**src/rtl/alu_cmd_sequencer.sv**
```systemverilog
// ============================================================================
// alu_cmd_sequencer
// ----------------------------------------------------------------------------
// Issue/capture stage that sits around an external WIDTH-bit ALU and its
// opcode result mux. Commands (opcode + two operands) are buffered in a small
// FIFO. One at a time they are popped into registered alu_* outputs, held
// stable for ALU_LAT cycles, and then the ALU result, carry and overflow are
// captured together with the opcode into a result register offered on a
// valid/ready interface.
//
// Optional feature (compile-time macro ALU_ZERO_FLAG_EN):
//   defined   -> extra output res_zero, registered at capture as
//                (alu_result == 0) and held with the other res_* outputs.
//   undefined -> no res_zero port and no zero-detect logic.
//
// Parameters:
//   DEPTH    command FIFO entries (power of 2, >= 2)
//   ALU_LAT  cycles alu_* are held stable before capture (1..15)
//   WIDTH    operand/result width
//
// Ports:
//   clk, rst_n                         clock (rising edge), async active-low reset
//   cmd_valid/cmd_ready                command handshake (cmd_ready = FIFO not full)
//   cmd_opcode/cmd_a/cmd_b             command fields
//   alu_opcode/alu_a/alu_b             registered command to the ALU
//   alu_result/alu_cout/alu_of         ALU response, sampled at capture
//   res_valid/res_ready                result handshake
//   res_data/res_cout/res_of/res_opcode captured result and the opcode behind it
//   busy                               FSM not idle or FIFO not empty
//   dbg_state                          current FSM state (IDLE=0, WAIT=1, HOLD=2)
//
// Handshakes: a transfer happens on a rising edge where valid && ready are
// both high. The source holds its payload stable while valid is high and not
// yet accepted; ready may not depend on valid. cmd_ready is a function of the
// FIFO fill level only, so it stays low when full even if a pop happens in
// the same cycle.
// ============================================================================
module alu_cmd_sequencer #(
    parameter int DEPTH   = 4,
    parameter int ALU_LAT = 1,
    parameter int WIDTH   = 8
) (
    input  logic             clk,
    input  logic             rst_n,
    input  logic             cmd_valid,
    output logic             cmd_ready,
    input  logic [3:0]       cmd_opcode,
    input  logic [WIDTH-1:0] cmd_a,
    input  logic [WIDTH-1:0] cmd_b,
    output logic [3:0]       alu_opcode,
    output logic [WIDTH-1:0] alu_a,
    output logic [WIDTH-1:0] alu_b,
    input  logic [WIDTH-1:0] alu_result,
    input  logic             alu_cout,
    input  logic             alu_of,
    output logic             res_valid,
    input  logic             res_ready,
    output logic [WIDTH-1:0] res_data,
    output logic             res_cout,
    output logic             res_of,
    output logic [3:0]       res_opcode,
    output logic             busy,
    output logic [1:0]       dbg_state
`ifdef ALU_ZERO_FLAG_EN
    ,
    output logic             res_zero
`endif
);

    localparam int AW = $clog2(DEPTH);
    localparam int CW = AW + 1;
    localparam logic [CW-1:0] FULL_CNT = CW'(DEPTH);
    localparam logic [3:0]    LAT_M1   = 4'(ALU_LAT - 1);

    typedef enum logic [1:0] {
        S_IDLE = 2'd0,
        S_WAIT = 2'd1,
        S_HOLD = 2'd2
    } state_e;

    // ------------------------------------------------------------------
    // Command FIFO
    // ------------------------------------------------------------------
    logic [3:0]       op_mem [DEPTH];
    logic [WIDTH-1:0] a_mem  [DEPTH];
    logic [WIDTH-1:0] b_mem  [DEPTH];

    logic [AW-1:0] wr_ptr_q, wr_ptr_d;
    logic [AW-1:0] rd_ptr_q, rd_ptr_d;
    logic [CW-1:0] count_q,  count_d;

    logic full;
    logic empty;
    logic push;
    logic pop;

    assign full      = (count_q == FULL_CNT);
    assign empty     = (count_q == '0);
    assign cmd_ready = !full;
    assign push      = cmd_valid && !full;

    // Storage has no reset: entries are only read when count_q says they
    // were written since the last reset.
    always_ff @(posedge clk) begin
        if (push) begin
            op_mem[wr_ptr_q] <= cmd_opcode;
            a_mem[wr_ptr_q]  <= cmd_a;
            b_mem[wr_ptr_q]  <= cmd_b;
        end
    end

    // Pointers wrap naturally because DEPTH is a power of two.
    always_comb begin
        wr_ptr_d = wr_ptr_q;
        rd_ptr_d = rd_ptr_q;
        count_d  = count_q;
        if (push) begin
            wr_ptr_d = wr_ptr_q + AW'(1);
        end
        if (pop) begin
            rd_ptr_d = rd_ptr_q + AW'(1);
        end
        case ({push, pop})
            2'b10:   count_d = count_q + CW'(1);
            2'b01:   count_d = count_q - CW'(1);
            default: count_d = count_q;
        endcase
    end

    always_ff @(posedge clk or negedge rst_n) begin
        if (!rst_n) begin
            wr_ptr_q <= '0;
            rd_ptr_q <= '0;
            count_q  <= '0;
        end else begin
            wr_ptr_q <= wr_ptr_d;
            rd_ptr_q <= rd_ptr_d;
            count_q  <= count_d;
        end
    end

    // ------------------------------------------------------------------
    // Issue / capture FSM
    // ------------------------------------------------------------------
    state_e           state_q,      state_d;
    logic [3:0]       cnt_q,        cnt_d;
    logic [3:0]       alu_opcode_q, alu_opcode_d;
    logic [WIDTH-1:0] alu_a_q,      alu_a_d;
    logic [WIDTH-1:0] alu_b_q,      alu_b_d;
    logic             res_valid_q,  res_valid_d;
    logic [WIDTH-1:0] res_data_q,   res_data_d;
    logic             res_cout_q,   res_cout_d;
    logic             res_of_q,     res_of_d;
    logic [3:0]       res_opcode_q, res_opcode_d;
`ifdef ALU_ZERO_FLAG_EN
    logic             res_zero_q,   res_zero_d;
`endif

    always_comb begin
        state_d      = state_q;
        cnt_d        = cnt_q;
        alu_opcode_d = alu_opcode_q;
        alu_a_d      = alu_a_q;
        alu_b_d      = alu_b_q;
        res_valid_d  = res_valid_q;
        res_data_d   = res_data_q;
        res_cout_d   = res_cout_q;
        res_of_d     = res_of_q;
        res_opcode_d = res_opcode_q;
`ifdef ALU_ZERO_FLAG_EN
        res_zero_d   = res_zero_q;
`endif
        pop          = 1'b0;

        case (state_q)
            S_IDLE: begin
                if (!empty) begin
                    pop          = 1'b1;
                    alu_opcode_d = op_mem[rd_ptr_q];
                    alu_a_d      = a_mem[rd_ptr_q];
                    alu_b_d      = b_mem[rd_ptr_q];
                    // Counts the remaining settle cycles after the pop edge.
                    cnt_d        = LAT_M1;
                    state_d      = S_WAIT;
                end
            end
            S_WAIT: begin
                if (cnt_q == 4'd0) begin
                    res_valid_d  = 1'b1;
                    res_data_d   = alu_result;
                    res_cout_d   = alu_cout;
                    res_of_d     = alu_of;
                    res_opcode_d = alu_opcode_q;
`ifdef ALU_ZERO_FLAG_EN
                    res_zero_d   = (alu_result == '0);
`endif
                    state_d      = S_HOLD;
                end else begin
                    cnt_d = cnt_q - 4'd1;
                end
            end
            S_HOLD: begin
                if (res_valid_q && res_ready) begin
                    res_valid_d = 1'b0;
                    state_d     = S_IDLE;
                end
            end
            default: begin
                state_d = S_IDLE;
            end
        endcase
    end

    always_ff @(posedge clk or negedge rst_n) begin
        if (!rst_n) begin
            state_q      <= S_IDLE;
            cnt_q        <= '0;
            alu_opcode_q <= '0;
            alu_a_q      <= '0;
            alu_b_q      <= '0;
            res_valid_q  <= 1'b0;
            res_data_q   <= '0;
            res_cout_q   <= 1'b0;
            res_of_q     <= 1'b0;
            res_opcode_q <= '0;
`ifdef ALU_ZERO_FLAG_EN
            res_zero_q   <= 1'b0;
`endif
        end else begin
            state_q      <= state_d;
            cnt_q        <= cnt_d;
            alu_opcode_q <= alu_opcode_d;
            alu_a_q      <= alu_a_d;
            alu_b_q      <= alu_b_d;
            res_valid_q  <= res_valid_d;
            res_data_q   <= res_data_d;
            res_cout_q   <= res_cout_d;
            res_of_q     <= res_of_d;
            res_opcode_q <= res_opcode_d;
`ifdef ALU_ZERO_FLAG_EN
            res_zero_q   <= res_zero_d;
`endif
        end
    end

    // ------------------------------------------------------------------
    // Outputs
    // ------------------------------------------------------------------
    assign alu_opcode = alu_opcode_q;
    assign alu_a      = alu_a_q;
    assign alu_b      = alu_b_q;
    assign res_valid  = res_valid_q;
    assign res_data   = res_data_q;
    assign res_cout   = res_cout_q;
    assign res_of     = res_of_q;
    assign res_opcode = res_opcode_q;
`ifdef ALU_ZERO_FLAG_EN
    assign res_zero   = res_zero_q;
`endif
    assign busy       = (state_q != S_IDLE) || !empty;
    assign dbg_state  = state_q;

endmodule
```
**config.mk**
```make
export PLATFORM = asap7
export DESIGN_NAME = alu_cmd_sequencer
export DESIGN_NICKNAME = d
export VERILOG_FILES = /design/src/rtl/alu_cmd_sequencer.sv
export SDC_FILE = /design/constraint.sdc
export NUM_CORES = 1
export LEC_CHECK = 0
export BUFFER_PORTS_ARGS = -buffer_cell BUFx2_ASAP7_75t_R
export CAP_MARGIN = 0
export CORE_MARGIN = 2
export CORE_UTILIZATION = 57
export CORNER = TC
export CTS_BUF_LIST = BUFx4_ASAP7_75t_R
export DETAILED_ROUTE_END_ITERATION = 16
export PLACE_DENSITY = 0.79
export SLEW_MARGIN = 20
export SYNTH_ARGS = -nofsm -noshare
export SYNTH_HDL_FRONTEND = slang
export SYNTH_SLANG_ARGS = --single-unit
```
**constraint.sdc**
```tcl
# times in ps, capacitances in fF
create_clock -name clk -period 400 [get_ports clk]
set_clock_uncertainty 20 [all_clocks]
set_input_delay 0 -clock clk [delete_from_list [all_inputs] [get_ports clk]]
set_output_delay 0 -clock clk [all_outputs]
set_load 5 [all_outputs]
```
**asap7_excerpts/config.mk**
```make
# From asap7/config.mk (excerpt)
# The design's config.mk overrides what is set with ?=.
export DONT_USE_CELLS          = *x1p*_ASAP7* *xp*_ASAP7*
export DONT_USE_CELLS          += SDF* ICG*
export IO_PLACER_H             ?= M4
export IO_PLACER_V             ?= M5
export PLACE_DENSITY ?= 0.60
export MIN_ROUTING_LAYER       ?= M2
export MIN_CLK_ROUTING_LAYER   ?= M4
export MAX_ROUTING_LAYER       ?= M7
```
**asap7_excerpts/tech.lef**
```lef
# From asap7/lef/asap7_tech_1x_201209.lef (excerpt)
LAYER M2
  TYPE ROUTING ;
  DIRECTION HORIZONTAL ;
  WIDTH 0.018 ;
  PITCH 0.045 0.036 ;
END M2
LAYER M3
  TYPE ROUTING ;
  DIRECTION VERTICAL ;
  PITCH 0.036 ;
  WIDTH 0.018 ;
END M3
LAYER M4
  TYPE ROUTING ;
  DIRECTION HORIZONTAL ;
  PITCH 0.048 ;
  WIDTH 0.024 ;
END M4
LAYER M5
  TYPE ROUTING ;
  DIRECTION VERTICAL ;
  PITCH 0.048 ;
  WIDTH 0.024 ;
END M5
LAYER M6
  TYPE ROUTING ;
  DIRECTION HORIZONTAL ;
  PITCH 0.064 ;
  WIDTH 0.032 ;
END M6
LAYER M7
  TYPE ROUTING ;
  DIRECTION VERTICAL ;
  PITCH 0.064 ;
  WIDTH 0.032 ;
  TYPE ROUTING ;
  DIRECTION VERTICAL ;
END M7
# From asap7/lef/asap7sc7p5t_28_R_1x_220121a.lef (excerpt)
SITE asap7sc7p5t
  CLASS CORE ;
  SIZE 0.054 BY 0.270 ;
END asap7sc7p5t
```
**asap7_excerpts/setRC.tcl**
```tcl
# From asap7/setRC.tcl (excerpt)
# Resistance in kohm and capacitance in fF, per um of wire. Final timing uses extracted values instead.
set_layer_rc -layer M2 -resistance 4.62311E-02 -capacitance 1.84542E-01
set_layer_rc -layer M3 -resistance 3.63251E-02 -capacitance 1.53955E-01
set_layer_rc -layer M4 -resistance 2.03083E-02 -capacitance 1.89434E-01
set_layer_rc -layer M5 -resistance 1.93005E-02 -capacitance 1.71593E-01
set_layer_rc -layer M6 -resistance 1.18619E-02 -capacitance 1.76146E-01
set_layer_rc -layer M7 -resistance 1.25311E-02 -capacitance 1.47030E-01
set_wire_rc -signal -resistance 3.23151E-02 -capacitance 1.73323E-01
set_wire_rc -clock -resistance 5.13971E-02 -capacitance 1.44549E-01
```
**asap7_excerpts/cells.lib**
```liberty
/* Parts of the Liberty data used for synthesis and timing (excerpt, values as in the source). It
   holds, for a selection of cell families, the type with the most instances after synthesis of run
   1. Some cells of the worst setup path after layout of run 1 are included. Delay tables are given
   for some arcs of that path. Further tables are examples, with their first few index points only.
   Units and nominal conditions, the same in each file, are given once. Everything else is left out.
   */
/* asap7/lib/NLDM/asap7sc7p5t_AO_RVT_TT_nldm_211120.lib.gz */
library (asap7sc7p5t_AO_RVT_TT_nldm_211120) {
  delay_model : table_lookup;
  capacitive_load_unit (1,ff);
  leakage_power_unit : "1pW";
  time_unit : "1ps";
  voltage_unit : "1V";
  input_threshold_pct_fall : 50;
  input_threshold_pct_rise : 50;
  nom_temperature : 25;
  nom_voltage : 0.7;
  output_threshold_pct_fall : 50;
  output_threshold_pct_rise : 50;
  slew_lower_threshold_pct_fall : 10;
  slew_lower_threshold_pct_rise : 10;
  slew_upper_threshold_pct_fall : 90;
  slew_upper_threshold_pct_rise : 90;
  operating_conditions (PVT_0P7V_25C) {
    process : 1;
    temperature : 25;
    voltage : 0.7;
  }
  cell (AO21x1_ASAP7_75t_R) {
    area : 0.08748;
    leakage_power () {
      value : 121.333;
    }
    pin (Y) {
      direction : output;
      function : "(A1 * A2) + (B)";
    }
    pin (A1) {
      direction : input;
      capacitance : 0.556025;
    }
    pin (A2) {
      direction : input;
      capacitance : 0.57002;
    }
    pin (B) {
      direction : input;
      capacitance : 0.570737;
    }
  }
}
/* asap7/lib/NLDM/asap7sc7p5t_INVBUF_RVT_TT_nldm_220122.lib.gz */
library (asap7sc7p5t_INVBUF_RVT_TT_nldm_211120) {
  cell (INVx1_ASAP7_75t_R) {
    area : 0.04374;
    leakage_power () {
      value : 51.1588;
    }
    pin (Y) {
      direction : output;
      function : "!A";
    }
    pin (A) {
      direction : input;
      capacitance : 0.619928;
    }
  }
}
/* asap7/lib/NLDM/asap7sc7p5t_OA_RVT_TT_nldm_211120.lib.gz */
library (asap7sc7p5t_OA_RVT_TT_nldm_211120) {
  lu_table_template (delay_template_7x7_x1) {
    variable_1 : input_net_transition;
    variable_2 : total_output_net_capacitance;
  }
  cell (OA211x2_ASAP7_75t_R) {
    area : 0.11664;
    pin (Y) {
      direction : output;
      function : "(A1 * B * C) + (A2 * B * C)";
      timing () {
        related_pin : "A2";
        timing_sense : positive_unate;
        timing_type : combinational;
        cell_rise (delay_template_7x7_x1) {
          index_1 ("5, 10, 20, 40, 80, 160, 320");
          index_2 ("1.44, 2.88, 5.76, 11.52, 23.04, 46.08, 92.16");
          values ( \
            "25.6202, 29.7488, 36.6536, 48.8495, 71.9812, 117.597, 208.579", \
            "26.9436, 31.0814, 37.9788, 50.1807, 73.312, 118.939, 209.918", \
            "29.9906, 34.1595, 41.0495, 53.2659, 76.3967, 122.02, 213", \
            "35.6082, 39.7212, 46.6285, 58.8418, 81.9002, 127.527, 218.516", \
            "43.3734, 47.622, 54.6366, 67.0652, 90.2958, 135.911, 226.918", \
            "53.8112, 58.2052, 65.3006, 77.6609, 101.165, 146.851, 237.911", \
            "66.3498, 71.3217, 78.7288, 91.3359, 114.407, 160.049, 251.19" \
          );
        }
      }
    }
    pin (A1) {
      direction : input;
      capacitance : 0.488092;
    }
    pin (A2) {
      direction : input;
      capacitance : 0.516908;
    }
    pin (B) {
      direction : input;
      capacitance : 0.393812;
    }
    pin (C) {
      direction : input;
      capacitance : 0.404454;
    }
  }
}
/* asap7/lib/NLDM/asap7sc7p5t_SEQ_RVT_TT_nldm_220123.lib */
library (asap7sc7p5t_SEQ_RVT_TT_nldm_220123) {
  power_lut_template (passive_power_template_7x1) {
    variable_1 : input_transition_time;
  }
  cell (DFFHQNx1_ASAP7_75t_R) {
    area : 0.2916;
    leakage_power () {
      value : 229.737;
    }
    pin (QN) {
      direction : output;
      function : "IQN";
    }
    pin (CLK) {
      direction : input;
      capacitance : 0.474736;
      internal_power () {
        when : "(!D * !QN)";
        fall_power (passive_power_template_7x1) {
          index_1 ("5, 10, 20");
          values ( \
            "0.573837, 0.570405, 0.564506" \
          );
        }
      }
    }
    pin (D) {
      direction : input;
      capacitance : 0.558822;
    }
    ff (IQN,IQNN) {
      clocked_on : "CLK";
      next_state : "!D";
    }
  }
}
/* asap7/lib/NLDM/asap7sc7p5t_SIMPLE_RVT_TT_nldm_211120.lib.gz */
library (asap7sc7p5t_SIMPLE_RVT_TT_nldm_211120) {
  lu_table_template (delay_template_7x7_x1) {
    variable_1 : input_net_transition;
    variable_2 : total_output_net_capacitance;
  }
  cell (NOR2x1_ASAP7_75t_R) {
    area : 0.08748;
    leakage_power () {
      value : 82.0628;
    }
    pin (Y) {
      direction : output;
      function : "(!A * !B)";
      timing () {
        related_pin : "B";
        timing_sense : negative_unate;
        timing_type : combinational;
        cell_fall (delay_template_7x7_x1) {
          index_1 ("5, 10, 20, 40, 80, 160, 320");
          index_2 ("0.72, 1.44, 2.88, 5.76, 11.52, 23.04, 46.08");
          values ( \
            "7.43746, 9.9339, 14.7059, 24.0768, 42.7838, 80.1094, 154.764", \
            "9.06089, 11.5417, 16.4448, 25.7787, 44.5342, 81.8424, 156.466", \
            "11.6821, 14.8341, 19.867, 29.299, 48.0189, 85.2409, 159.968", \
            "15.2783, 19.5744, 26.2043, 36.3938, 55.0684, 92.5107, 166.811", \
            "20.1884, 25.9605, 35.1044, 48.7026, 69.7167, 107.044, 181.205", \
            "26.9752, 34.8514, 47.2917, 66.0905, 94.0984, 135.964, 210.14", \
            "36.3657, 47.0843, 63.6853, 89.4632, 127.108, 184.665, 268.804" \
          );
        }
      }
    }
    pin (A) {
      direction : input;
      capacitance : 1.00136;
    }
    pin (B) {
      direction : input;
      capacitance : 1.01718;
    }
  }
}
```
Yosys cells after proc, flatten, opt, wreduce, memory -nomap -nowiden
Memories as Yosys holds them, arrays and structs flattened. A register that Yosys moved wholly into a read port is not among the register bits.
Index checks and enable logic that the tools add are counted.
{"block": "totals", "ff_bits": 28, "latchBits": 0, "mem_bits_rw": 80, "mem_bits_ro": 0, "in_bits": 34, "out_inout_bits": 39, "wordCells": 63, "mem_count": 3}
{"memory": "a_mem", "words": 4, "word_bits": 8, "rd": 1, "rd_clocked_by_memory_dff": 1, "wr": 1, "line": "85", "text": "logic [WIDTH-1:0] a_mem [DEPTH];"}
{"memory": "b_mem", "words": 4, "word_bits": 8, "rd": 1, "rd_clocked_by_memory_dff": 1, "wr": 1, "line": "86", "text": "logic [WIDTH-1:0] b_mem [DEPTH];"}
{"memory": "op_mem", "words": 4, "word_bits": 4, "rd": 1, "rd_clocked_by_memory_dff": 1, "wr": 1, "line": "84", "text": "logic [3:0] op_mem [DEPTH];"}
{"block": "classes", "addsub": 5, "mul": 0, "div": 0, "magnitude_cmp": 0, "eq_ne": 9, "shift": 0, "mux": 15, "n_bitwise": 1, "reduce_logical": 20}
{"operator": "$reduce_and 3->1", "count": 3}
{"operator": "$mux 4", "count": 2}
{"operator": "$ne 2x2->1 const B", "count": 4}
{"operator": "$pmux 4 s2", "count": 1}
{"operator": "$reduce_bool 2->1", "count": 4}
{"operator": "$mux 1", "count": 6}
{"operator": "$mux 2", "count": 3}
{"operator": "$pmux 2 s3", "count": 1}
{"operator": "$pmux 3 s2", "count": 1}
{"operator": "$logic_not 1->1", "count": 5}
{"operator": "$add 2x1->2 const B", "count": 2}
{"operator": "$eq 2x1->1 const B", "count": 2}
{"operator": "$eq 2x2->1 const B", "count": 2}
{"operator": "$logic_not 4->1", "count": 1}
{"operator": "$reduce_and 2->1", "count": 2}
{"operator": "$sub 4x1->4 const B", "count": 1}
{"operator": "$add 3x1->3 const B", "count": 1}
{"operator": "$eq 3x3->1 const B", "count": 1}
{"operator": "$logic_not 3->1", "count": 1}
{"operator": "$sub 3x1->3 const B", "count": 1}
{"operator": "$logic_and 1x1->1", "count": 2}
{"operator": "$logic_not 2->1", "count": 1}
{"operator": "$pmux 1 s2", "count": 1}
{"operator": "$logic_or 1x1->1", "count": 1}
{"operator": "$not 1->1", "count": 1}

Longest topological paths before layout
Gate-level depths: netlist of run 1.
{"block": "depth", "depth_word": 5, "ltp_mapped": 7, "depth_no_buf": 4}

Least setup slack after synthesis of run 1
No wires, ideal clock.
{"block": "synth_timing", "path_kind": "reg2reg", "startpoint": "register count_q[0]", "endpoint": "memory b_mem[1][0]", "setup_ps": 20.0, "t_arrival_ps": 212.4, "required_ps": 360.0, "setup_slack_ps": 147.6, "path_stages_with_launch": 6, "path_buffers": 1, "period_less_slack_ps": 252.4, "cell_sequence": "DFFASRHQNx1 NAND2x2 OA211x2 BUFx3 AND3x1 AO21x1"}
{"block": "synth_between", "elab_chain_len": 5}
{"item": "start, declared", "line": "90", "text": "logic [CW-1:0] count_q, count_d;"}
{"item": "start signal, assigned", "line": "138", "text": "count_q <= count_d;"}
{"item": "$eq 3x3->1", "line": "97", "text": "assign full = (count_q == FULL_CNT);"}
{"item": "$logic_not 1->1", "line": "100", "text": "assign push = cmd_valid && !full;"}
{"item": "$logic_and 1x1->1", "line": "100"}
{"item": "$mux 1", "line": "105", "text": "if (push) begin"}
{"item": "$mux 1 (not written as such)", "line": "108", "text": "b_mem[wr_ptr_q] <= cmd_b;"}
{"item": "end, declared", "line": "86"}
No other way between the ends.

Worst setup path after layout of run 1
{"block": "layout_timing", "startpoint": "register count_q[0]", "endpoint": "memory op_mem[0][1]"}
{"block": "layout_between", "elab_chain_len": 5}
{"item": "$eq 3x3->1", "line": "97"}
{"item": "$logic_not 1->1", "line": "100"}
{"item": "$logic_and 1x1->1", "line": "100"}
{"item": "$mux 1", "line": "105"}
{"item": "$mux 1 (not written as such)", "line": "106", "text": "op_mem[wr_ptr_q] <= cmd_opcode;"}
{"item": "end, declared", "line": "84"}
No other way between the ends.

Cells and area after synthesis of run 1, for the excerpt's cell types
{"lib_cell": "INVx1", "count": 108, "total_area_um2": 4.724}
{"lib_cell": "DFFHQNx1", "count": 80, "total_area_um2": 23.328}
{"lib_cell": "AO21x1", "count": 64, "total_area_um2": 5.599}
{"lib_cell": "NOR2x1", "count": 52, "total_area_um2": 4.549}
{"lib_cell": "OA211x2", "count": 46, "total_area_um2": 5.365}
{"lib_cell": "types not in the excerpt (26)", "count": 292, "total_area_um2": 42.617}
{"lib_cell": "total", "count": 642, "total_area_um2": 86.182}

Worst setup path after layout of run 1, arc by arc
Loads are pin plus wire capacitance. Wire resistance can move a delay away from a plain table lookup.
{"block": "layout_path_start", "path_kind": "reg2reg", "launch_clock_arrival_ps": 73.3}
{"lib_cell": "DFFASRHQNx1", "pins": "CLK->QN", "edge_in_out": "rise->fall", "input_wire_delay_ps": 0.0, "input_slew_ps": 20.9, "fanout": 7, "load_cap_fF": 6.43, "cell_delay_ps": 88.2, "out_arrival_ps": 161.6}
{"lib_cell": "NAND2x2", "pins": "A->Y", "edge_in_out": "fall->rise", "input_wire_delay_ps": 0.7, "input_slew_ps": 62.6, "fanout": 6, "load_cap_fF": 4.15, "cell_delay_ps": 34.0, "out_arrival_ps": 196.2}
{"lib_cell": "OA211x2", "pins": "A2->Y", "edge_in_out": "rise->rise", "input_wire_delay_ps": 0.8, "input_slew_ps": 37.2, "fanout": 19, "load_cap_fF": 20.26, "cell_delay_ps": 70.6, "out_arrival_ps": 267.6}
{"lib_cell": "BUFx6f", "pins": "A->Y", "edge_in_out": "rise->rise", "input_wire_delay_ps": 0.4, "input_slew_ps": 104.8, "fanout": 22, "load_cap_fF": 21.16, "cell_delay_ps": 44.3, "out_arrival_ps": 312.3}
{"lib_cell": "NOR2x1", "pins": "B->Y", "edge_in_out": "rise->fall", "input_wire_delay_ps": 9.0, "input_slew_ps": 48.9, "fanout": 1, "load_cap_fF": 0.66, "cell_delay_ps": 16.0, "out_arrival_ps": 337.3}
{"lib_cell": "AO21x2", "pins": "B->Y", "edge_in_out": "fall->fall", "input_wire_delay_ps": 0.0, "input_slew_ps": 15.9, "fanout": 1, "load_cap_fF": 0.61, "cell_delay_ps": 26.1, "out_arrival_ps": 363.4}
{"lib_cell": "BUFx2", "pins": "A->Y", "edge_in_out": "fall->fall", "input_wire_delay_ps": 0.0, "input_slew_ps": 9.3, "fanout": 1, "load_cap_fF": 0.68, "cell_delay_ps": 18.3, "out_arrival_ps": 381.7}
{"block": "layout_path_end", "t_arrival_ps": 381.8, "required_ps": 448.5, "setup_slack_ps": 66.7}

==> metrics.txt, run 1 <==
Die ar. between 200 and 300 um^2; vias in the first global route 6,206; Final Hold Viols 0; Avg WL per Cell 1.825 um; Leak between 80 and 90 nW; Slew HR 0.3116; DR iter-0 viols 169; post-cts repair resize count 0; H-tree levels 4; core area 145.0 um^2; top post-synthesis cells by count INVx1, DFFHQNx1, AO21x1; Routed Antenna Nets 0; cts bufs inserted 17; top-count cell post-synth INVx1; DR WL M4 219 um; ys async rst share 0.3750; overall routing resource usage 0.08810; WP data arrival 382 ps; WL final 1.872 mm; reg2reg setup slack 67 ps; M3 wire length ~900 um; Die Width 16.30 um; die height 16.30 um; Critical Path Source Type register; CTS tree built; IO Pins 73; Power Density 20,190 nW/um^2; YS warnings 1; max_cap viols 0; Slew Viols, Final 0; Vias 6,623; outcome finished, final reports clean; Worst VDD drop 0.006034 V; DR pass1 iterations 3; final setup vio count 0; final cell count without fillers 1,026; Post-Syn Area 86.18 um^2; R2R Path End op_mem[0][1]$_DFFE_PP_; Port Buffers 72; largest net degree at the start of global routing 49; Vias/cell about 6.5; placed insts 817; Avg Synthesized Cell Area about 0.13 um^2; first-pass GRT wire length 3.056 mm; starting density of the core 0.5944; CTS Sinks 128; placement-stage cell area 92.13 um^2; Critical Path End Type register; clock root buffer BUFx4; Worst Path Required 448 ps; Final #Nets about 960; # diodes 0; DRC Markers 0; synth top area cells DFFHQNx1, DFFASRHQNx1, AO21x1; Setup Total Neg Slack 0 ps; Final Wtd Congestion 0.5548; HP Class in2async; Post-CTS Hold Buffers around 170; critical path startpoint count_q[0]$_DFFE_PN0P_; post-synth top area share 0.2707; measured slew at the worst slew-check pin approximately 220 ps; Max Freq 3000 MHz; worst skew pair latency 74 ps; Finished Cell Area 107.8 um^2; M2 wire length 681 um; Detailed Place HPWL between 1 and 1.5 mm; FP Rows 44; post-CTS setup buffers 0; Crit Path Class reg2reg; minimum clock period after layout 333.3 ps; number of synthesized register bits 128; Synth cell types 31; gr ovfl total 0; R2R Path Start count_q[0]$_DFFE_PN0P_; clock-pin slew on the worst setup and hold paths 21 ps; crit share post-route 0.8333; r2r worst-path depth 6; share of layout cells above drive strength 1 0.4360; RSZ-0062 raised after global routing no; cell taking the most area after synthesis DFFHQNx1; CTS Buffer Depth 2; post-synthesis sequential area ratio 0.4818; worst-path maximum fanout 22; area growth from synthesis to layout 25.09%; instance count of the mapped netlist 642; Top FF cell, synth DFFHQNx1
[cells by family after synthesis]
group                  count (synthesis)  synth area share
AND/OR/NAND/NOR                      189            0.1974
flip-flops                           128            0.4818
other                                  1         0.0005075
AO/OA/AOI/OAI                        167            0.1956
XOR/XNOR                               6           0.01117
buffers and inverters                151            0.1135
[cell usage in the layout (no fill, tap or decap), drive strengths merged, types with 2 or more instances in the layout]
cell,n
OR3,29
NAND2,52
OAI21,2
DFFHQN,80
AO21,93
AND4,3
AND2,3
BUF,280
TIEHI,48
NOR2,52
AND3,44
XNOR2,5
OA21,25
INV,120
OR2,4
DFFASRHQN,48
OA211,46
[stage by stage]
step | setup WS [ps] | util | power (mW) | hold WS (ps)
floorplan | 147.6 | - | 1.768 | -41.16
global placement | 87.46 | 0.6355 | 1.851 | 5.536
detailed placement | 86.36 | 0.6355 | 1.867 | 5.116
CTS | 71.46 | 0.7405 | 2.166 | 0.1602
global route | 57.21 | 0.7436 | 2.252 | 0.6780
finish | 66.68 | 0.7436 | 2.176 | 3.762
[power breakdown]
group,switching [mW],internal (mW),total (mW)
sequential,0.130,0.695,0.824
clock,0.131,0.0963,0.228
combinational,0.566,0.559,1.12
[how the worst max path moves through the flow]
stage                                        end  slack [ps]  cells after the start
final                     op_mem[0][1]$_DFFE_PP_          67                      6
after global routing      op_mem[0][0]$_DFFE_PP_          57                      6
after CTS                 op_mem[0][1]$_DFFE_PP_          71                      6
after detailed placement    alu_a[5]$_DFFE_PN0P_          86                      4
after global placement      alu_a[0]$_DFFE_PN0P_          87                      4
after floorplan            b_mem[1][0]$_DFFE_PP_         148                      5
[critical path, cell delays in order (launching register included)]
cell	delay [ps]
DFFASRHQNx1	88
NAND2x2	34
OA211x2	71
BUFx6f	44
NOR2x1	16
AO21x2	26
BUFx2	18
[state kept, by name (all words and copies together), names as in the netlist]
| register | flops |
|---|---|
| b_mem | 32 |
| cnt_q | 4 |
| rd_ptr_q | 2 |
| alu_a | 8 |
| dbg_state | 2 |
| wr_ptr_q | 2 |
| res_valid | 1 |
| alu_opcode | 4 |
| res_opcode | 4 |
| op_mem | 16 |
| a_mem | 32 |
| alu_b | 8 |
| res_data | 8 |
| count_q | 3 |
| res_of | 1 |
| res_cout | 1 |
[layout make-up]
type                    instances  area, um^2
flip-flops and latches        128       41.52
tie cells                      48       2.100
fillers                       691       37.18
multi-input cells             362       34.83
well taps                      88       2.566
clock inverters                12      0.7290
clock buffers                  20       2.041
inverters                     108       4.724
repair buffers                260       19.29
[layer usage]
layer | up-vias | GRT usage | part of all wire
M1 | 2601 | - | -
M2 | 3522 | 0.1978 | 0.36
M3 | 446 | 0.1804 | 0.49
M4 | 54 | 0.02499 | 0.12
M7 | - | 0 | 0
M6 | 0 | 0 | 0
M5 | 0 | 0.02456 | 0.030
(Power assumes the default switching activity.)
==> run 2, diff against run 1 <==
- ABC_AREA: unset -> 1
- clock period: 400 -> 320 ps (I/O delays scaled with it)
==> metrics.txt, run 2 <==
largest net degree at the start of global routing 55 (+12%); Worst VDD drop 0.009433 V (+56%); Port Buffers 72 (unchanged); area growth from synthesis to layout 26.66%; Crit Path Class reg2reg; most common cell after layout, fill and taps aside BUFx2; DR iter-0 viols 118 (-30%); gr ovfl total 0 (unchanged); most frequent cells in the layout BUFx2, OAI21x1, INVx1, DFFHQNx1; clock root buffer BUFx4; IO Pins 73 (unchanged); Routed Antenna Nets 0 (unchanged); Critical Path Source Type register; CTS Sinks 128 (unchanged); M2 usage in global routing 0.1899 (-0.007895); worst skew pair latency 74 ps (about the same); Worst Path Required 361 ps (-87 ps); DR pass1 iterations 4 (+1); worst-path maximum fanout 15 (-32%); vias in the first global route 6,763 (+9.0%); clock-pin slew on the worst setup and hold paths 20 ps (about the same); Largest regs a_mem (32), b_mem (32), op_mem (16); RSZ-0062 raised after global routing no; Sw Ratio 0.4472 (+0.06742); Post-Syn Area 94.23 um^2 (+9.3%); ys async rst share 0.3750 (unchanged); share of layout cells above drive strength 1 0.3539 (-0.08217); Leak 87.30 nW (+7.2%); Clock Power Share 0.102 (-0.003); synth top area cells DFFHQNx1, OAI21x1, DFFASRHQNx1; Slew Viols, Final 0 (unchanged); Die ar. 284.2 um^2 (+7.0%); Crit path top cell by count OAI21x1; M3 Use GR 0.1863 (+0.005862); Critical Path Slowest Stage Cell DFFASRHQNx1; cts bufs inserted 17 (unchanged); post-synthesis sequential area ratio 0.4407 (-0.04115); Power Density 24,310 nW/um^2 (+20%); Avg WL per Cell 1.765 um (-3.2%); YS warnings 1 (unchanged); crit-path cells NAND2x2 -> OAI21x1 -> NOR2x1 -> NAND2x1 -> BUFx3 -> OAI21x1 -> BUFx2; Max Freq 3277 MHz (+9.2%); M4 usage 0.02309 (-0.001903); Psw 1.298 mW (+57%); instance count of the mapped netlist 711 (+11%); crit share post-route 0.9535 (+0.1202); H-tree levels 4 (unchanged); cell taking the most area after synthesis DFFHQNx1; Most Used Layer, Global Route M2; core area 162.4 um^2 (+12%); Int Power 1.604 mW (+19%); starting density of the core 0.5802 (-0.01421); Pwr Total 2.902 mW (+33%); sequential share of power 0.342 (-0.037); CTS tree built; Final #Nets 1,044 (+8.9%); HP Class in2async; Die Width 16.86 um (+3.4%); Critical Path End Type register; top post-synthesis cells by count OAI21x1, INVx1, DFFHQNx1; post-synth top area share 0.2476 (-0.02312); post-CTS setup buffers 0 (unchanged); die height 16.86 um (+3.4%); Detailed Place HPWL 1.212 mm (+4.3%); FP Rows 47 (+6.8%); Vias/cell 6.363 (-1.4%); Synth cell types 27 (-13%); DR WL M4 185 um (-16%); max_cap viols 0 (unchanged); measured slew at the worst slew-check pin 220.2 ps (-0.05648 ps); M2 wire length 711 um (+4.4%); Slew HR 0.3118 (about the same); Comb pwr share 0.556 (+0.039); minimum clock period after layout 305.1 ps (-28.20 ps); Top FF cell, synth DFFHQNx1; slowest stage delay, CP 80 ps (-8 ps); Vias 7,107 (+7.3%); M3 wire length 1.029 mm (+12%); outcome finished, final reports clean; Avg Synthesized Cell Area 0.1325 um^2 (-1.3%); CTS Buffer Depth 2 (unchanged); WL final 1.972 mm (+5.3%); top-count cell post-synth OAI21x1; # diodes 0 (unchanged); Post-CTS Hold Buffers 185 (+8.2%); overall routing resource usage 0.08739 (-0.0007175); first-pass GRT wire length 3.237 mm (+5.9%); Final Wtd Congestion 0.5516 (-0.58%); Setup Total Neg Slack 0 ps (unchanged); post-cts repair resize count 0 (unchanged); number of synthesized register bits 128 (unchanged); final setup vio count 0 (unchanged); Final Hold Viols 0 (unchanged); WP data arrival 346 ps (-35 ps); DRC Markers 0 (unchanged)
run 2: changes by cell type after synthesis, sizes merged, moves of 10 or more:
cell	before	now
NAND2	52	42
AO21	93	31
AOI21	0	23
AND3	44	0
OAI21	2	189
INV	108	148
OR3	29	3
OA211	46	1
run 2: cell families (layout without fill, tap and decap cells):
family                    after synthesis  in the layout  synth area share
AOI/OAI and AO/OA                     284            284            0.3429
and+or+nand+nor                        97             97           0.09407
buffers and inverters                 194            459            0.1100
xor gates and xnor gates                7              7           0.01191
other                                   1             48         0.0004642
DFF                                   128            128            0.4407
run 2: final timing paths:
check / from / to / slack, ps / depth (start not counted)
setup / recovery: count_q[0]$_DFFE_PN0P_ / a_mem[1][4]$_DFFE_PP_ / 15 / 7
hold / removal: rst_n / res_data[2]$_DFFE_PN0P_ / 7 / 5
setup reg to reg: count_q[0]$_DFFE_PN0P_ / a_mem[1][4]$_DFFE_PP_ / 15 / 7
hold reg to reg: alu_b[1]$_DFFE_PN0P_ / alu_b[1]$_DFFE_PN0P_ / 37 / 1
max in group asynchronous: rst_n / alu_a[3]$_DFFE_PN0P_ / 221 / 5
min in group clk: cmd_valid / count_q[1]$_DFFE_PN0P_ / 10 / 9
run 2: power by group through the flow:
stage                     Sequential [mW]  Clock (mW)  Combinational [mW]
after floorplan                     0.996           0                1.29
after global placement               1.01           0                1.47
after detailed placement             1.01           0                1.50
after CTS                           0.993       0.297                1.61
after global routing                 1.01       0.312                1.69
final                               0.994       0.295                1.61
run 2: per-layer routing:
layer / share of wire / vias to the layer above
M6: 0 / 0
M5: 0.024 / 0
M1: - / 2800
M4: 0.094 / 42
M7: 0 / -
M2: 0.36 / 3849
M3: 0.52 / 416
run 2: final cells by class:
type,instances,area (um^2)
Timing Repair Buffer,279,21.30
Tap cell,94,2.741
Tie cell,48,2.100
Sequential cell,128,41.52
Inverter,148,6.532
Multi-Input combinational cell,388,42.30
Clock inverter,10,0.6124
Fill cell,771,43.05
Clock buffer,22,2.245
run 2: metrics by stage:
stage	hold WS, ps	setup slack, ps	utilization	std cells	area (um^2)
6_report	7.105	14.88	0.7349	1117	119.4
5_1_grt	7.114	7.001	0.7349	1117	119.4
3_3_place_gp	7.391	41.34	0.6343	900	103.0
3_5_place_dp	7.445	31.67	0.6343	900	103.0
4_1_cts	6.360	19.89	0.7349	1117	119.4
2_1_floorplan	-41.16	62.26	-	758	96.29
run 2: critical path: cells and delay by family, from the launching register on:
kind                   cells  cell delay [ps]
flip-flops                 1               80
AND/OR/NAND/NOR            3               77
buffers and inverters      2               60
AO/OA/AOI/OAI              2               47
==> run 3, diff against run 2 <==
- ABC_AREA: 1 -> unset
- CORE_UTILIZATION: 57 -> 55
- PLACE_DENSITY: 0.79 -> 0.77
==> metrics.txt, run 3 (synthesis results as in run 1) <==
vias in the first global route 6,026 (-11%); Crit Path Class reg2reg; Max Freq 3359 MHz (+2.5%); Detailed Place HPWL 1.180 mm (-2.6%); FP Rows 45 (-4.3%); # diodes 0 (unchanged); outcome finished, final reports clean; clock root buffer BUFx4; Int Power 1.710 mW (+6.6%); share of layout cells above drive strength 1 0.4414 (+0.08753); CTS tree built; Leak 83.22 nW (-4.7%); crit share post-route 0.9304 (-0.02313); Die ar. 272.8 um^2 (-4.0%); largest net degree at the start of global routing 66 (+20%); gr ovfl total 0 (unchanged); DR iter-0 viols 188 (+59%); HP Class in2async; Port Buffers 72 (unchanged); IO Pins 73 (unchanged); measured slew at the worst slew-check pin 211.4 ps (-8.864 ps); Largest regs a_mem (32), b_mem (32), op_mem (16); Routed Antenna Nets 0 (unchanged); Slew Viols, Final 0 (unchanged); Vias 6,585 (-7.3%); Avg WL per Cell 1.802 um (+2.1%); reg2reg setup slack 22 ps (+7 ps); CTS Sinks 128 (unchanged); fill count 757 (-1.8%); Worst Path Required 370 ps (+9 ps); RSZ-0062 raised after global routing no; clock-pin slew on the worst setup and hold paths 21 ps (about the same); post-cts repair resize count 0 (unchanged); H-tree levels 4 (unchanged); Psw 1.033 mW (-20%); worst-path maximum fanout 20 (+5); cts bufs inserted 17 (unchanged); R2R Path Start count_q[0]$_DFFE_PN0P_; DR pass1 iterations 3 (-1); Power Density 25,180 nW/um^2 (+3.6%); Critical Path End Type register; die height 16.52 um (-2.0%); overall routing resource usage 0.08406 (-0.003324); WL final 1.869 mm (-5.2%); Comb pwr share 0.519 (-0.037); Setup Total Neg Slack 0 ps (unchanged); starting density of the core 0.5711 (-0.009107); Final Hold Viols 0 (unchanged); final setup vio count 0 (unchanged); most frequent cells in the layout BUFx2, INVx1, DFFHQNx1, AO21x1, NOR2x1; CTS Buffer Depth 2 (unchanged); R2R Path End op_mem[0][1]$_DFFE_PP_; WP data arrival 348 ps (about the same); Clock Power Share 0.109 (+0.007); most common cell after layout, fill and taps aside BUFx2; Die Width 16.52 um (-2.0%); Critical Path Source Type register; Vias/cell 6.350 (-0.20%); Worst VDD drop 0.007553 V (-20%); r2r worst-path depth 6 (-1); minimum clock period after layout 297.7 ps (-7.403 ps); first-pass GRT wire length 2.939 mm (-9.2%); Final Wtd Congestion 0.5648 (+2.4%); worst skew pair latency 74 ps (about the same); Sw Ratio 0.3766 (-0.07062); core area 150.9 um^2 (-7.1%); area growth from synthesis to layout 26.44%; sequential share of power 0.371 (+0.029); DRC Markers 0 (unchanged); max_cap viols 0 (unchanged); Pwr Total 2.744 mW (-5.4%); Slew HR 0.3395 (+0.02770); Final #Nets 968 (-7.3%)
[run 3: cell count changes in the layout (fill, tap and decap cells not counted), sizes merged, moves of 6 or more]
cell    previous run  this run
INV              158       118
NAND2             42        52
OA211              1        46
OR3                3        29
NOR2              43        52
AND3               0        44
OAI21            189         2
AO21              31        93
BUF              301       291
AOI21             23         0
AOI211             6         0
[run 3: layout make-up]
class                   instances  area [um^2]  share of cell area
flip-flops and latches        128        41.52              0.3811
multi-input cells             362        34.83              0.3196
repair buffers                269        20.27              0.1860
inverters                     108        4.724             0.04335
well taps                      90        2.624             0.02408
clock buffers                  22        2.245             0.02060
tie cells                      48        2.100             0.01927
clock inverters                10       0.6561            0.006021
[run 3: power groups by stage]
| stage | Sequential, mW | Combinational, mW | Clock (mW) |
|---|---|---|---|
| global placement | 1.03 | 1.30 | 0 |
| global route | 1.03 | 1.49 | 0.315 |
| floorplan | 1.02 | 1.19 | 0 |
| finish | 1.02 | 1.42 | 0.300 |
| detailed placement | 1.04 | 1.31 | 0 |
| CTS | 1.02 | 1.41 | 0.301 |
[run 3: routing by layer]
layer | routed length, um | global-route usage | up-vias
M7 | 0 | 0 | -
M6 | 0 | 0 | 0
M5 | 50 | 0.02475 | 0
M4 | 198 | 0.02353 | 45
M3 | 898 | 0.1656 | 376
M2 | 722 | 0.1954 | 3545
M1 | - | - | 2619
[run 3: metrics by stage]
step                instances  hold WS (ps)  worst slack [ps]    util  area [um^2]
finish                   1037         3.027             22.28  0.7221        109.0
global route             1037        0.5689             17.10  0.7221        109.0
CTS                      1029        -26.52             30.16  0.7183        108.4
detailed placement        825         5.022             38.81  0.6159        92.95
global placement          825         5.518             44.03  0.6159        92.95
floorplan                 689        -41.16             67.60       -        88.24
[run 3: timing repair]
item	4_1_cts	5_1_grt
setup buffers	0	0
hold buffers	172	8
hold endpoints to repair	145	5
[run 3: worst max path at each step]
stage	startpoint	to	slack [ps]
finish	count_q[0]$_DFFE_PN0P_	op_mem[0][1]$_DFFE_PP_	22
global route	count_q[0]$_DFFE_PN0P_	op_mem[0][1]$_DFFE_PP_	17
CTS	count_q[0]$_DFFE_PN0P_	op_mem[0][1]$_DFFE_PP_	30
detailed placement	count_q[1]$_DFFE_PN0P_	b_mem[1][4]$_DFFE_PP_	39
global placement	count_q[0]$_DFFE_PN0P_	b_mem[1][0]$_DFFE_PP_	44
floorplan	count_q[0]$_DFFE_PN0P_	b_mem[1][0]$_DFFE_PP_	68
[run 3: critical path, stage by stage, from the launching register on]
cell and delay [ps]:
DFFASRHQNx1 87, NAND2x2 34, OA211x2 35, BUFx3 39
NOR2x1 19, AO21x2 27, BUFx2 19
